**config.mk**
```make
export PLATFORM = asap7
export DESIGN_NAME = spatz_l1d_maint_ctrl
export DESIGN_NICKNAME = d
export VERILOG_FILES = /design/src/rtl/spatz_l1d_maint_pkg.sv /design/src/rtl/spatz_l1d_maint_ctrl.sv
export SDC_FILE = /design/constraint.sdc
export NUM_CORES = 1
export LEC_CHECK = 0
export ABC_AREA = 1
export ABC_CLOCK_PERIOD_IN_PS = 430
export BUFFER_PORTS_ARGS = -buffer_cell BUFx2_ASAP7_75t_R
export CAP_MARGIN = 20
export CORE_UTILIZATION = 48
export CORNER = WC
export DETAILED_ROUTE_END_ITERATION = 16
export PLACE_DENSITY = 0.78
export SLEW_MARGIN = 20
export SYNTH_ARGS = -nofsm -noshare
export SYNTH_HDL_FRONTEND = slang
export SYNTH_SLANG_ARGS = --single-unit
```
**constraint.sdc**
```tcl
# times in ps, capacitances in fF
create_clock -name clk_i -period 430 [get_ports clk_i]
set_clock_uncertainty 10 [all_clocks]
set_input_delay 86 -clock clk_i [delete_from_list [all_inputs] [get_ports clk_i]]
set_output_delay 86 -clock clk_i [all_outputs]
set_load 5 [all_outputs]
```
**src/rtl/spatz_l1d_maint_pkg.sv**
```systemverilog
// ----------------------------------------------------------------------------
// spatz_l1d_maint_pkg
// Shared types for the L1D maintenance sequencer:
//   insn_e    - command encoding as seen on the peripheral's L1D instruction bus
//   state_e   - maintenance FSM states
//   tag_req_t - non-address part of a tag-array request (read/write + new bits)
// Helper functions classify which commands write back and which invalidate.
// ----------------------------------------------------------------------------
package spatz_l1d_maint_pkg;

   typedef enum logic [1:0] {
      INSN_NOP        = 2'b00,
      INSN_INVALIDATE = 2'b01,
      INSN_FLUSH      = 2'b10,
      INSN_FLUSH_INV  = 2'b11
   } insn_e;

   typedef enum logic [2:0] {
      IDLE,
      READ,
      RSP,
      WB_REQ,
      WB_WAIT,
      WRITE,
      NEXT,
      DONE
   } state_e;

   // Address (set/way) comes straight from the iterator registers, so only the
   // command-dependent bits are bundled here.
   typedef struct packed {
      logic write;
      logic wvalid;
      logic wdirty;
   } tag_req_t;

   function automatic logic insn_writes_back(insn_e insn);
      return (insn == INSN_FLUSH) || (insn == INSN_FLUSH_INV);
   endfunction

   function automatic logic insn_invalidates(insn_e insn);
      return (insn == INSN_INVALIDATE) || (insn == INSN_FLUSH_INV);
   endfunction

endpackage

```
**src/rtl/spatz_l1d_maint_ctrl.sv**
```systemverilog
// ----------------------------------------------------------------------------
// spatz_l1d_maint_ctrl
// Per-controller L1D maintenance sequencer. Accepts flush / invalidate
// commands, walks every non-SPM set/way, writes back dirty lines and updates
// tag state, then returns exactly one insn_ready_o pulse per command.
//
// Ports
//   clk_i, rst_ni                      clock, async active-low reset
//   insn_i, insn_valid_i               command and single-cycle strobe
//   spm_ways_i                         number of top ways reserved as SPM
//   insn_ready_o                       single-cycle done pulse
//   maint_busy_o                       high from accept through done
//   tag_req_*                          tag-array request (read / write)
//   tag_wvalid_o, tag_wdirty_o         new tag bits for write requests
//   tag_rsp_*                          tag-array read response (1 cycle after)
//   wb_req_*, wb_set_o/way_o/tag_o     writeback request and payload
//   wb_done_i                          writeback completion pulse
//   wb_count_o                         writebacks of current/last command
//                                      (only with SPATZ_L1D_MAINT_STATS_EN)
//
// Handshakes: a request transfers on a cycle where valid and ready are both
// high; valid, once raised, stays high with a stable payload until that
// transfer, and valid never waits on ready.
//
// Optional build macro: SPATZ_L1D_MAINT_STATS_EN adds the writeback counter.
// ----------------------------------------------------------------------------
module spatz_l1d_maint_ctrl
   import spatz_l1d_maint_pkg::*;
#(
   parameter int unsigned NumSets  = 128,
   parameter int unsigned NumWays  = 4,
   parameter int unsigned TagWidth = 20,
   parameter int unsigned SetWidth = $clog2(NumSets),
   parameter int unsigned WayWidth = $clog2(NumWays)
) (
   input  logic                clk_i,
   input  logic                rst_ni,
   input  logic [1:0]          insn_i,
   input  logic                insn_valid_i,
   input  logic [WayWidth:0]   spm_ways_i,
   output logic                insn_ready_o,
   output logic                maint_busy_o,
   output logic                tag_req_valid_o,
   input  logic                tag_req_ready_i,
   output logic                tag_req_write_o,
   output logic [SetWidth-1:0] tag_req_set_o,
   output logic [WayWidth-1:0] tag_req_way_o,
   output logic                tag_wvalid_o,
   output logic                tag_wdirty_o,
   input  logic                tag_rsp_valid_i,
   input  logic                tag_rsp_vld_i,
   input  logic                tag_rsp_dirty_i,
   input  logic [TagWidth-1:0] tag_rsp_tag_i,
   output logic                wb_req_valid_o,
   input  logic                wb_req_ready_i,
   output logic [SetWidth-1:0] wb_set_o,
   output logic [WayWidth-1:0] wb_way_o,
   output logic [TagWidth-1:0] wb_tag_o,
   input  logic                wb_done_i
`ifdef SPATZ_L1D_MAINT_STATS_EN
   ,
   output logic [31:0]         wb_count_o
`endif
);

   state_e                state_q, state_d;
   insn_e                 insn_q;
   logic [WayWidth:0]     spm_q;
   logic [SetWidth-1:0]   set_q;
   logic [WayWidth-1:0]   way_q;
   logic [TagWidth-1:0]   wb_tag_q;
   tag_req_t              tag_req_q;
   logic                  tag_req_valid_q;
   logic                  wb_req_valid_q;
   logic                  ready_q;
   logic                  busy_q;

   insn_e                 insn_in;
   logic                  accept;
   logic                  all_spm;
   logic [WayWidth:0]     way_limit;
   logic                  last_way;
   logic                  last_set;

   assign insn_in   = insn_e'(insn_i);
   assign accept    = (state_q == IDLE) && insn_valid_i;
   assign all_spm   = (spm_ways_i >= (WayWidth+1)'(NumWays));
   // Ways above the SPM boundary are skipped; the limit uses the SPM count
   // latched at accept so later changes on spm_ways_i cannot disturb a walk.
   assign way_limit = (WayWidth+1)'(NumWays) - spm_q;
   assign last_way  = ({1'b0, way_q} == (way_limit - (WayWidth+1)'(1)));
   assign last_set  = (set_q == SetWidth'(NumSets - 1));

   // -------------------------------------------------------------------------
   // FSM state register
   // -------------------------------------------------------------------------
   always_ff @(posedge clk_i or negedge rst_ni) begin
      if (!rst_ni) begin
         state_q <= IDLE;
      end else begin
         state_q <= state_d;
      end
   end

   // -------------------------------------------------------------------------
   // Next-state logic
   // -------------------------------------------------------------------------
   always_comb begin
      state_d = state_q;
      unique case (state_q)
         IDLE: begin
            if (insn_valid_i) begin
               if (insn_in == INSN_NOP || all_spm) state_d = DONE;
               else                                state_d = READ;
            end
         end
         READ: begin
            if (tag_req_ready_i) state_d = RSP;
         end
         RSP: begin
            if (tag_rsp_valid_i) begin
               if (insn_writes_back(insn_q) && tag_rsp_vld_i && tag_rsp_dirty_i)
                  state_d = WB_REQ;
               else if (insn_invalidates(insn_q) && tag_rsp_vld_i)
                  state_d = WRITE;
               else
                  state_d = NEXT;
            end
         end
         WB_REQ: begin
            if (wb_req_ready_i) state_d = WB_WAIT;
         end
         WB_WAIT: begin
            if (wb_done_i) state_d = WRITE;
         end
         WRITE: begin
            if (tag_req_ready_i) state_d = NEXT;
         end
         NEXT: begin
            if (last_way && last_set) state_d = DONE;
            else                      state_d = READ;
         end
         DONE: begin
            state_d = IDLE;
         end
         default: state_d = IDLE;
      endcase
   end

   // -------------------------------------------------------------------------
   // Iterator, latched command and registered outputs. Request valids are
   // computed from the next state so they are flop outputs that line up
   // exactly with the state that owns them.
   // -------------------------------------------------------------------------
   always_ff @(posedge clk_i or negedge rst_ni) begin
      if (!rst_ni) begin
         insn_q          <= INSN_NOP;
         spm_q           <= '0;
         set_q           <= '0;
         way_q           <= '0;
         wb_tag_q        <= '0;
         tag_req_q       <= '0;
         tag_req_valid_q <= 1'b0;
         wb_req_valid_q  <= 1'b0;
         ready_q         <= 1'b0;
         busy_q          <= 1'b0;
      end else begin
         if (accept && insn_in != INSN_NOP) begin
            insn_q <= insn_in;
            spm_q  <= spm_ways_i;
            set_q  <= '0;
            way_q  <= '0;
         end else if (state_q == NEXT && state_d == READ) begin
            if (last_way) begin
               way_q <= '0;
               set_q <= set_q + SetWidth'(1);
            end else begin
               way_q <= way_q + WayWidth'(1);
            end
         end

         if (state_q == RSP && tag_rsp_valid_i) wb_tag_q <= tag_rsp_tag_i;

         tag_req_valid_q  <= (state_d == READ) || (state_d == WRITE);
         tag_req_q.write  <= (state_d == WRITE);
         // FLUSH keeps the line resident; every invalidating command clears it.
         tag_req_q.wvalid <= (state_d == WRITE) && (insn_q == INSN_FLUSH);
         tag_req_q.wdirty <= 1'b0;
         wb_req_valid_q   <= (state_d == WB_REQ);

         // Ready is issued the cycle after DONE; busy falls in that same cycle.
         ready_q <= (state_q == DONE);
         if (accept && insn_in != INSN_NOP) busy_q <= 1'b1;
         else if (state_q == DONE)          busy_q <= 1'b0;
      end
   end

   assign insn_ready_o    = ready_q;
   assign maint_busy_o    = busy_q;
   assign tag_req_valid_o = tag_req_valid_q;
   assign tag_req_write_o = tag_req_q.write;
   assign tag_wvalid_o    = tag_req_q.wvalid;
   assign tag_wdirty_o    = tag_req_q.wdirty;
   assign tag_req_set_o   = set_q;
   assign tag_req_way_o   = way_q;
   assign wb_req_valid_o  = wb_req_valid_q;
   assign wb_set_o        = set_q;
   assign wb_way_o        = way_q;
   assign wb_tag_o        = wb_tag_q;

`ifdef SPATZ_L1D_MAINT_STATS_EN
   logic [31:0] wb_count_q;

   always_ff @(posedge clk_i or negedge rst_ni) begin
      if (!rst_ni) begin
         wb_count_q <= '0;
      end else if (accept) begin
         wb_count_q <= '0;
      end else if (wb_req_valid_q && wb_req_ready_i && wb_count_q != '1) begin
         wb_count_q <= wb_count_q + 32'd1;
      end
   end

   assign wb_count_o = wb_count_q;
`endif

   // A command strobe is only meaningful in IDLE; anything else is dropped.
   insn_outside_idle: assert property (
      @(posedge clk_i) disable iff (!rst_ni) insn_valid_i |-> (state_q == IDLE));

endmodule
```
# Word-level counts from Yosys, hierarchy flattened
# Cells that the tools add are included.
# W data, S select, Z words.
[totals]
register_bits = 43
inputBits = 34
out_inout_bits = 45
word_cells = 71
[classes]
n_addsub = 4
magnitude_cmp = 1
eq_ne = 15
n_mux = 19
reduce_logical = 20
[ops]
columns = ["op", "n"]
rows = [
  ["$mux W3", 9],
  ["$pmux W3 S8", 1],
  ["$mux W7", 3],
  ["$eq A3 B3 Y1 const B", 5],
  ["$eq A3 B2 Y1 const B", 3],
  ["$logic_and A1 B1 Y1", 9],
  ["$mux W2", 4],
  ["$reduce_bool A2 Y1", 4],
  ["$add A7 B1 Y7 const B", 1],
  ["$eq A7 B7 Y1 const B", 1],
  ["$eq A3 B1 Y1 const B", 2],
  ["$eq A2 B2 Y1 const B", 2],
  ["$logic_or A1 B1 Y1", 4],
  ["$eq A2 B3 Y1", 1],
  ["$ge A3 B3 Y1 const B", 1],
  ["$logic_not A3 Y1", 1],
  ["$sub A3 B1 Y3 const B", 1],
  ["$sub A3 B3 Y3 const A", 1],
  ["$add A2 B1 Y2 const B", 1],
  ["$eq A2 B1 Y1 const B", 1],
  ["$logic_not A2 Y1", 1],
  ["$mux W1", 2],
  ["$reduce_and A2 Y1", 1],
]

# Longest topological paths before layout
# Gate-level depths: netlist of run 1.
[depth]
depth_word = 11
mapped_depth = 10

# Worst setup path before layout of run 1
# No wires, ideal clock.
[synth_path]
path_type = "flip-flop to flip-flop"
start = "register state_q[0]"
end = "register set_q[0], in the netlist tag_req_set_o[0]"
setup_ps = 37.1
arrival_time_ps = 411.6
setup_slack_ps = -28.7
stages_incl_launch_ff = 9
n_path_buf = 1
synth_period_minus_slack_ps = 458.7
path_cell_list = "DFFASRHQNx1 > AND3x4 > NAND2x2 > NOR2x2 > AO21x1 > BUFx6f > INVx2 > OAI21x1 > NAND2x2"
[synth_between]
elab_chain_len = 6
word_cells_on_any_way = 23
[synth_lines]
columns = ["item", "line_no", "source"]
rows = [
  ["from (decl)", "spatz_l1d_maint_ctrl.sv:66", "state_e state_q, state_d;"],
  ["from (signal assigned)", "spatz_l1d_maint_ctrl.sv:101", "state_q <= state_d;"],
  ["$eq A3 B3 Y1 (tied with other cells)", "spatz_l1d_maint_ctrl.sv:110", "unique case (state_q)"],
  ["$pmux W3 S8", "spatz_l1d_maint_ctrl.sv:110", ""],
  ["$eq A3 B1 Y1", "spatz_l1d_maint_ctrl.sv:173", "end else if (state_q == NEXT && state_d == READ) begin"],
  ["$logic_and A1 B1 Y1", "spatz_l1d_maint_ctrl.sv:173", ""],
  ["$reduce_bool A2 Y1 (no line)", "-", ""],
  ["$reduce_and A2 Y1 (no line)", "-", ""],
  ["to (signal assigned)", "spatz_l1d_maint_ctrl.sv:176", "set_q <= set_q + SetWidth'(1);"],
  ["to (decl)", "spatz_l1d_maint_ctrl.sv:69", "logic [SetWidth-1:0] set_q;"],
]
# Parallel ways exist; a longest one is shown, timed or not.
# A chain may end at the register's enable or synchronous reset.

# Worst setup path after layout of run 1
[layout_path]
start = "register state_q[1]"
end = "register way_q[0], in the netlist tag_req_way_o[0]"
[layout_between]
elab_chain_len = 5
word_cells_on_any_way = 21
[layout_lines]
columns = ["item", "line_no", "source"]
rows = [
  ["$eq A3 B3 Y1 (tied with other cells)", "spatz_l1d_maint_ctrl.sv:110", ""],
  ["$pmux W3 S8", "spatz_l1d_maint_ctrl.sv:110", ""],
  ["$eq A3 B1 Y1", "spatz_l1d_maint_ctrl.sv:173", ""],
  ["$logic_and A1 B1 Y1", "spatz_l1d_maint_ctrl.sv:173", ""],
  ["$reduce_bool A2 Y1 (no line)", "-", ""],
  ["to (signal assigned)", "spatz_l1d_maint_ctrl.sv:178", "way_q <= way_q + WayWidth'(1);"],
  ["to (decl)", "spatz_l1d_maint_ctrl.sv:70", "logic [WayWidth-1:0] way_q;"],
]
# Parallel ways exist; a longest one is shown, timed or not.

==> impl_metrics.yaml, run 1 <==
critical_path:
  worst_setup_path_end_kind: "flop"
  cp_max_fo: 4
  cp-start-kind: "flop"
  crit_required_ps: 476
  critPathArrivalTime_ps: 481
  crit_type: "flop to flop"
drt:
  drc_errors: 0
  firstDrtPassIters: 4
  dr_wl_m4_um: 79
  wl_per_cell_um: 1.43
  num_vias: 2681
  vias_per_cell: 5.66
  top_layer: "M5"
  wl_m2_um: 243
  drt-initial-drc-count: 71
  drtAntennaViolNets: 0
  route.m3.wl_um: 319
  drt-total-wl_um: 679
placement:
  numPlacedInstances: 457
  io_buffer_count: 77
  place_ws_ps: -4.98
  place.gp.congestion: 0.546
  dpl.hpwl_um: 542
die:
  dieArea_um2: 113
  core-area_um2: 71.9
  die_x_um: 10.6
  chipHeight_um: 10.6
  start_util_pct: 49.9
  ioPinCount: 79
  rows: 31
timing:
  max_slew.worst_pin.slew_ps: 166
  period_needed_ps: 435
  fin_ws_ps: -4.74
  relSlewSlack_pct: 48.0
  max_freq_mhz: 2300
  setup_viol: 5
  rsz0062_at_grt: "true"
  finalHoldViolCount: 0
  final.setup.tns_ps: -11.4
  timing.hold.ws_ps: 9.50
  fin_crit_sh_pct: 101
  finalMaxSlewViolations: 0
cells_and_area:
  areaGrowthSynthToFinish_pct: 32.6
  fillers: 360
  antenna_cells: 0
  fin_nets: 445
  fin_cells: 474
  drive_above_1_share_pct: 37.1
synthesis:
  yosysWarnings: 1
  synth_top_area_share_pct: 45.4
  netlist_top_cells_area: "DFFASRHQNx1, NOR2x1, AO21x1"
  yosysUniqueCellTypes: 27
  synth_area_per_cell_um2: 0.134
  yosysTopAreaCell: "DFFASRHQNx1"
  syn_area_um2: 35.9
  ys_seq_area_share_pct: 45.4
  ys_seq_elements: 43
  synth_cells: 267
power:
  design_power_total_w: 0.000590
  power.leakage_nw: 466
  peakVddDrop_mv: 3.49
  power_density_nw_per_um2: 12400
grt:
  grt_first_pass_wirelength_mm: 1.11
  grt_util_all_layers_pct: 7.56
  grt_pass1_vias: 2593
  grt.overflow.total: 0
  grt_start_max_net_pins: 41
clocking:
  clock_path_buffers: 2
  cts_sinks: 43
  htree_levels: 2
  root_buffer: "BUFx2"
  clk_latency_ps: 82
  path_clk_slew_ps: 62
  cts_tree: "built"
  cts_buffers: 5
status:
  status: "finished, violations left"
  violations: "setup timing"
flow_run:
  drv_cap: 0
min_path:
  hp-class: "primary input to asynchronous set/reset pin"
cell usage in the layout (no fill, tap or decap), types with 2 or more instances in the layout:
cell	count
INVx2	6
NOR2x2	4
AND4x1	2
INVx1	45
AND3x1	12
AO21x1	30
AND2x2	2
NAND3x1	10
INVx3	5
BUFx3	12
BUFx6f	3
OR4x1	2
OA21x2	3
BUFx4f	2
OR3x1	2
NAND2x1	15
DFFASRHQNx1	43
OAI21x1	15
TIEHIx1	43
NOR2x1	33
AOI21x1	5
BUFx2	101
XNOR2x2	3
NAND2x2	7
power by group:
group          total [W]  internal (W)  leakage, nW  switching, W
logic           0.000371      0.000155          362      0.000216
registers       0.000175      0.000145         96.5     0.0000302
clock network  0.0000432     0.0000128         7.78     0.0000304
flip-flops by register name (all words and copies together), names as in the netlist:
name / flops
wb_tag_o: 20
tag_req_set_o: 7
spm_q: 3
state_q: 3
insn_q: 2
tag_req_way_o: 2
insn_ready_o: 1
maint_busy_o: 1
tag_req_valid_o: 1
tag_req_write_o: 1
tag_wvalid_o: 1
wb_req_valid_o: 1
timing repair:
action,in CTS,in global routing
endpoints found under the setup margin,16,20
pin swaps,7,13
setup buffers,8,1
gates resized for setup,9,8
hold buffers,0,0
routing by layer:
metal  up-vias  global-route usage [%]
M5           0                    2.74
M6           0                       0
M1        1058                       -
M3         170                    15.1
M4          43                    2.92
M7           -                       0
M2        1410                    16.2
metrics by stage:
step                util, %  area [um2]
floorplan                 -        37.8
global placement       64.0        46.0
detailed placement     64.0        46.0
CTS                    65.9        47.4
global route           66.2        47.6
finish                 66.2        47.6
logic make-up (layout without fill, tap and decap cells):
| group | count (synthesis) | in the layout | share of synthesized area (%) |
|---|---|---|---|
| AOI/OAI and AO/OA | 54 | 54 | 14.9 |
| and+or+nand+nor | 93 | 93 | 27.2 |
| xor gates and xnor gates | 3 | 3 | 1.34 |
| other | 2 | 44 | 0.244 |
| DFF | 43 | 43 | 45.4 |
| buffers and inverters | 72 | 175 | 10.9 |
path summary, 6_finish.rpt:
check | start | depth (start not counted) | slack [ps] | endpoint
hold / removal | rst_ni | 1 | 9 | wb_tag_o[7]$_DFFE_PN0P_
min in group clk_i | tag_rsp_tag_i[19] | 2 | 12 | wb_tag_o[19]$_DFFE_PN0P_
setup / recovery | state_q[1]$_DFF_PN0_ | 9 | -5 | tag_req_way_o[0]$_DFFE_PN0P_
setup reg to reg | state_q[1]$_DFF_PN0_ | 9 | -5 | tag_req_way_o[0]$_DFFE_PN0P_
hold reg to reg | maint_busy_o$_DFFE_PN0P_ | 1 | 70 | maint_busy_o$_DFFE_PN0P_
max in group asynchronous | rst_ni | 2 | 263 | wb_tag_o[13]$_DFFE_PN0P_
cell usage after synthesis (all sizes together):
cell type	n
AOI21	5
NAND3	10
OR2	1
INV	54
OR4	2
OA21	3
TIEHI	1
XNOR2	3
NAND2	22
NOR3	1
OAI21	15
BUF	18
DFFASRHQN	43
AO21	31
OR3	2
AND2	3
AND4	2
TIELO	1
NOR2	37
AND3	13
layout make-up:
class                   count  area, um2  share of cell area (%)
repair buffers            113       8.76                    18.4
well taps                  62       1.81                    3.80
clock inverters             2      0.146                   0.306
multi-input cells         150       15.7                    32.9
clock buffers               6      0.437                   0.919
inverters                  54       2.54                    5.33
tie cells                  44       1.92                    4.05
flip-flops and latches     43       16.3                    34.3
worst max-delay path, stage by stage, from the launching register on:
cell	delay (ps)
DFFASRHQNx1	130
NOR2x2	46
NAND2x2	32
NOR2x2	22
AOI21x1	28
INVx1	21
OAI21x1	25
BUFx2	35
AO21x1	27
OA21x2	31
(Power assumes the default switching activity.)
==> inputs of run 2 (changes only) <==
RECOVER_POWER = 100   (was default)
==> impl_metrics.yaml, run 2 (same netlist as run 1, synthesis figures left out) <==
status:
  status: "finished, violations left"
  violations: "setup timing"
power:
  power.switching_w: 0.000277
  power_density_nw_per_um2: 12400
  p_int_w: 0.000312
  combPwrFrac_pct: 63.0
  power.leakage_nw: 465
  design_power_total_w: 0.000590
  peakVddDrop_mv: 3.49
  pwr-share-clk_pct: 7.3
  power_switching_share_pct: 47.0
  seqPwrFrac_pct: 29.7
critical_path:
  cp_max_fo: 4
  cp_slowest_stage_delay_ps: 130
  worst_path_most_repeated_cell: "NOR2x2"
  worst_setup_path_end_kind: "flop"
  crit_buf_inv: 2
  r2r_end: "tag_req_way_o[0]$_DFFE_PN0P_"
  crit_type: "flop to flop"
  critPathArrivalTime_ps: 481
  reg2reg_depth: 9
  reg2reg_slack_ps: -5
  path_cells: "NOR2x2 -> NAND2x2 -> NOR2x2 -> AOI21x1 -> INVx1 -> OAI21x1 -> BUFx2 -> AO21x1 -> OA21x2"
  rr_startpoint: "state_q[1]$_DFF_PN0_"
  cp.depth: 9
  critPathSlowestCell: "DFFASRHQNx1"
  critPathTopFamily: "flip-flops"
  cp-start-kind: "flop"
  crit_required_ps: 476
drt:
  drt-total-wl_um: 679
  drc_errors: 0
  wl_per_cell_um: 1.43
  vias_per_cell: 5.66
  drt-initial-drc-count: 71
  drtAntennaViolNets: 0
  num_vias: 2681
  firstDrtPassIters: 4
cells_and_area:
  largest_reg_flops: 20
  finalInstanceArea_um2: 47.5
  areaGrowthSynthToFinish_pct: 32.5
  fin_nets: 445
  drive_above_1_share_pct: 37.1
  antenna_cells: 0
  final_cell_mix: "BUFx2, INVx1, DFFASRHQNx1, TIEHIx1, NOR2x1"
  final_common_cell: "BUFx2"
  fin_cells: 474
placement:
  dpl.hpwl_um: 542
  io_buffer_count: 77
  numPlacedInstances: 457
  placed_cell_area_um2: 46.0
  place.gp.congestion: 0.546
clocking:
  clock_path_buffers: 2
  clk_latency_ps: 82
  htree_levels: 2
  root_buffer: "BUFx2"
  cts_sinks: 43
  cts_tree: "built"
  cts_buffers: 5
  path_clk_slew_ps: 62
die:
  start_util_pct: 49.9
  ioPinCount: 79
  core-area_um2: 71.9
  chipHeight_um: 10.6
  dieArea_um2: 113
  die_x_um: 10.6
  rows: 31
flow_run:
  drv_cap: 0
timing:
  relSlewSlack_pct: 48.2
  rsz0062_at_grt: "true"
  finalHoldViolCount: 0
  finalMaxSlewViolations: 0
  fin_crit_sh_pct: 101
  fin_ws_ps: -4.74
  max_slew.worst_pin.slew_ps: 166
  period_needed_ps: 435
  max_freq_mhz: 2300
  setup_viol: 5
grt:
  grt_pass1_vias: 2593
  grt_start_max_net_pins: 41
  grt_util_all_layers_pct: 7.56
  grt.overflow.total: 0
  grt_first_pass_wirelength_mm: 1.11
min_path:
  hp-class: "primary input to asynchronous set/reset pin"
[run 2: worst register-to-register path, delay by kind of cell (launching register included)]
family	cells	stage delay, ps
simple gates	3	102
flops	1	130
compound gates	4	112
buf+inv	2	56
[run 2: per-stage QoR]
stage	worst slack, ps	hold WS (ps)	TNS [ps]	util, %
floorplan	-23.9	47.8	-172	-
global placement	0.930	72.4	0	64.0
detailed placement	-4.98	72.7	-22.7	64.0
CTS	-1.59	8.99	-1.59	65.9
global route	-16.1	4.77	-131	66.1
finish	-4.74	9.35	-11.4	66.1
[run 2: area by class of cell]
type                            instances  area (um2)
Fill cell                             361        24.3
Tie cell                               44        1.92
Clock buffer                            6       0.437
Timing Repair Buffer                  113        8.72
Inverter                               54        2.54
Multi-Input combinational cell        150        15.7
Sequential cell                        43        16.3
Tap cell                               62        1.81
Clock inverter                          2       0.146
[run 2: layer usage]
layer / routed length (um) / part of all wire, % / GRT usage [%]
M2: 243 / 36 / 16.2
M3: 319 / 47 / 15.1
M4: 79 / 12 / 2.92
M5: 35 / 5.2 / 2.74
M6: 0 / 0 / 0
M7: 0 / 0 / 0
[run 2: power groups by stage]
| stage | clock network (W) | logic [W] | registers (W) |
|---|---|---|---|
| after detailed placement | 0 | 0.000358 | 0.000178 |
| after floorplan | 0 | 0.000274 | 0.000180 |
| final | 0.0000432 | 0.000371 | 0.000175 |
| after global placement | 0 | 0.000355 | 0.000177 |
| after global routing | 0.0000465 | 0.000388 | 0.000178 |
| after CTS | 0.0000443 | 0.000371 | 0.000175 |
[run 2: worst max-delay path by stage]
stage / endpoint / from
floorplan: tag_req_set_o[0]$_DFFE_PN0P_ / state_q[0]$_DFF_PN0_
CTS: tag_req_set_o[4]$_DFFE_PN0P_ / state_q[0]$_DFF_PN0_
global route: tag_req_set_o[4]$_DFFE_PN0P_ / state_q[0]$_DFF_PN0_
detailed placement: tag_req_way_o[0]$_DFFE_PN0P_ / state_q[1]$_DFF_PN0_
finish: tag_req_way_o[0]$_DFFE_PN0P_ / state_q[1]$_DFF_PN0_
global placement: tag_req_way_o[0]$_DFFE_PN0P_ / state_q[2]$_DFF_PN0_
[run 2: timing repair]
action | in CTS | in global routing
resized for setup | 9 | 8
hold buffers | 0 | 0
setup buffers | 8 | 1
endpoints found under the setup margin | 16 | 20
pin swaps | 7 | 13
==> inputs of run 3 (changes only) <==
BUFFER_PORTS_ARGS = default   (was -buffer_cell BUFx2_ASAP7_75t_R)
CORE_UTILIZATION = 57   (was 48)
DONT_BUFFER_PORTS = 1   (was default)
==> impl_metrics.yaml, run 3 (same netlist as run 1, synthesis figures left out) <==
timing:
  max_freq_mhz: 2280
  setup_viol: 8
  period_needed_ps: 439
  rsz0062_at_grt: "true"
  finalHoldViolCount: 0
  relSlewSlack_pct: 11.2
  fin_crit_sh_pct: 102
  fin_ws_ps: -8.63
  max_slew.worst_pin.slew_ps: 284
  finalMaxSlewViolations: 0
power:
  p_int_w: 0.000298
  power_switching_share_pct: 47.7
  peakVddDrop_mv: 3.34
  power.leakage_nw: 435
  combPwrFrac_pct: 61.0
  power_density_nw_per_um2: 12600
  seqPwrFrac_pct: 30.4
  pwr-share-clk_pct: 8.6
  power.switching_w: 0.000272
die:
  die_x_um: 9.93
  chipHeight_um: 9.93
  dieArea_um2: 98.7
  rows: 29
  ioPinCount: 79
  core-area_um2: 61.7
  start_util_pct: 58.1
cells_and_area:
  fillers: 294
  areaGrowthSynthToFinish_pct: 26.3
  final_common_cell: "BUFx2"
  fin_nets: 409
  largest_reg_flops: 20
  multi_input_area_um2: 15.8
  finalInstanceArea_um2: 45.3
  final_cell_mix: "BUFx2, INVx1, DFFASRHQNx1, TIEHIx1, NOR2x1"
  antenna_cells: 0
  drive_above_1_share_pct: 30.6
  seqCellArea_um2: 16.3
drt:
  drt-initial-drc-count: 50
  drtAntennaViolNets: 0
  num_vias: 2564
  drt-total-wl_um: 665
  drc_errors: 0
  firstDrtPassIters: 4
  wl_per_cell_um: 1.53
  vias_per_cell: 5.91
critical_path:
  crit_required_ps: 472
  cp_max_fo: 6
  rr_startpoint: "state_q[0]$_DFF_PN0_"
  cp-start-kind: "flop"
  path_cells: "INVx3 -> NOR2x2 -> NAND2x2 -> NOR2x2 -> AOI21x1 -> AOI21x1 -> OAI21x1 -> BUFx6f -> NAND3x1 -> NAND2x1"
  r2r_end: "tag_req_set_o[1]$_DFFE_PN0P_"
  reg2reg_slack_ps: -9
  crit_start: "state_q[0]$_DFF_PN0_"
  crit_type: "flop to flop"
  reg2reg_depth: 10
  cp_slowest_stage_delay_ps: 125
  critPathSlowestCell: "DFFASRHQNx1"
  critPathArrivalTime_ps: 481
  crit_buf_inv: 2
  critPathTopFamily: "flip-flops"
  worst_setup_path_end_kind: "flop"
status:
  status: "finished, violations left"
  violations: "setup timing"
placement:
  place_ws_ps: -13.6
  dpl.hpwl_um: 486
  placed_cell_area_um2: 40.9
  io_buffer_count: 0
  place.gp.congestion: 0.530
grt:
  grt.overflow.total: 0
  grt_pass1_vias: 2496
  grt_first_pass_wirelength_mm: 1.08
  grt_start_max_net_pins: 44
  grt_util_all_layers_pct: 8.43
clocking:
  clock_path_buffers: 2
  cts_sinks: 43
  path_clk_slew_ps: 61
  htree_levels: 2
  clk_latency_ps: 81
  cts_buffers: 5
  root_buffer: "BUFx2"
  cts_tree: "built"
min_path:
  hp-class: "primary input to flop"
  whs_path_depth: 2
  hold-path-endpoint: "insn_q[1]$_DFFE_PN0P_"
  worstHoldStart: "insn_valid_i"
flow_run:
  drv_cap: 0
## run 3: changes by cell type in the layout (fill, tap and decap cells not counted)
cell,change
INVx3,-3
INVx4,+3
INVx2,-3
BUFx10,+1
BUFx3,-3
BUFx6f,+4
BUFx2,-38
INVx1,+3
NAND3x1,-1
NAND3x2,+1
## run 3: per-layer routing
metal	wire (um)	track usage, %	vias up
M1	-	-	985
M7	0	0	-
M3	332	17.7	170
M4	71	2.81	53
M5	40	3.80	0
M6	0	0	0
M2	220	16.9	1356
## run 3: layout make-up
cell class | instances | share of cell area (%)
tap | 58 | 3.73
inverter | 54 | 5.57
timing repair inverter | 1 | 0.161
timing repair buffer | 76 | 13.8
clock inverter | 1 | 0.193
clock buffer | 7 | 1.42
tie | 44 | 4.25
sequential | 43 | 36.0
multi-input combinational | 150 | 34.9
## run 3: power by group through the flow
stage / registers, W / logic, W / clock network, W
global route: 0.000176 / 0.000362 / 0.0000527
detailed placement: 0.000179 / 0.000314 / 0
finish: 0.000174 / 0.000348 / 0.0000490
floorplan: 0.000180 / 0.000274 / 0
global placement: 0.000178 / 0.000312 / 0
CTS: 0.000173 / 0.000342 / 0.0000506
## run 3: stage by stage
| step | power, W | setup TNS [ps] | instances | util (%) | hold WS, ps |
|---|---|---|---|---|---|
| after floorplan | 0.000453 | -172 | 309 | - | 47.8 |
| after global placement | 0.000489 | -2.43 | 386 | 66.2 | 49.0 |
| after detailed placement | 0.000493 | -51.1 | 386 | 66.2 | 48.8 |
| after CTS | 0.000566 | -6.36 | 432 | 72.8 | 2.81 |
| after global routing | 0.000591 | -156 | 434 | 73.4 | 0.720 |
| final | 0.000570 | -38.6 | 434 | 73.4 | 5.69 |
## run 3: worst max path at each step
| stage | cells after the start | end | slack [ps] |
|---|---|---|---|
| detailed placement | 8 | tag_req_set_o[0]$_DFFE_PN0P_ | -14 |
| global placement | 8 | tag_req_set_o[0]$_DFFE_PN0P_ | -1 |
| finish | 10 | tag_req_set_o[1]$_DFFE_PN0P_ | -9 |
| floorplan | 10 | tag_req_set_o[0]$_DFFE_PN0P_ | -24 |
| CTS | 8 | tag_req_way_o[0]$_DFFE_PN0P_ | -4 |
| global route | 11 | tag_req_set_o[1]$_DFFE_PN0P_ | -19 |
## run 3: what timing repair did
action                     in CTS  in global routing
hold buffers                   25                  1
hold endpoints to repair       66                  1
pin swaps                       8                 15
gates cloned                    1                  0
setup buffers                  12                  1
setup endpoints to repair      17                 19
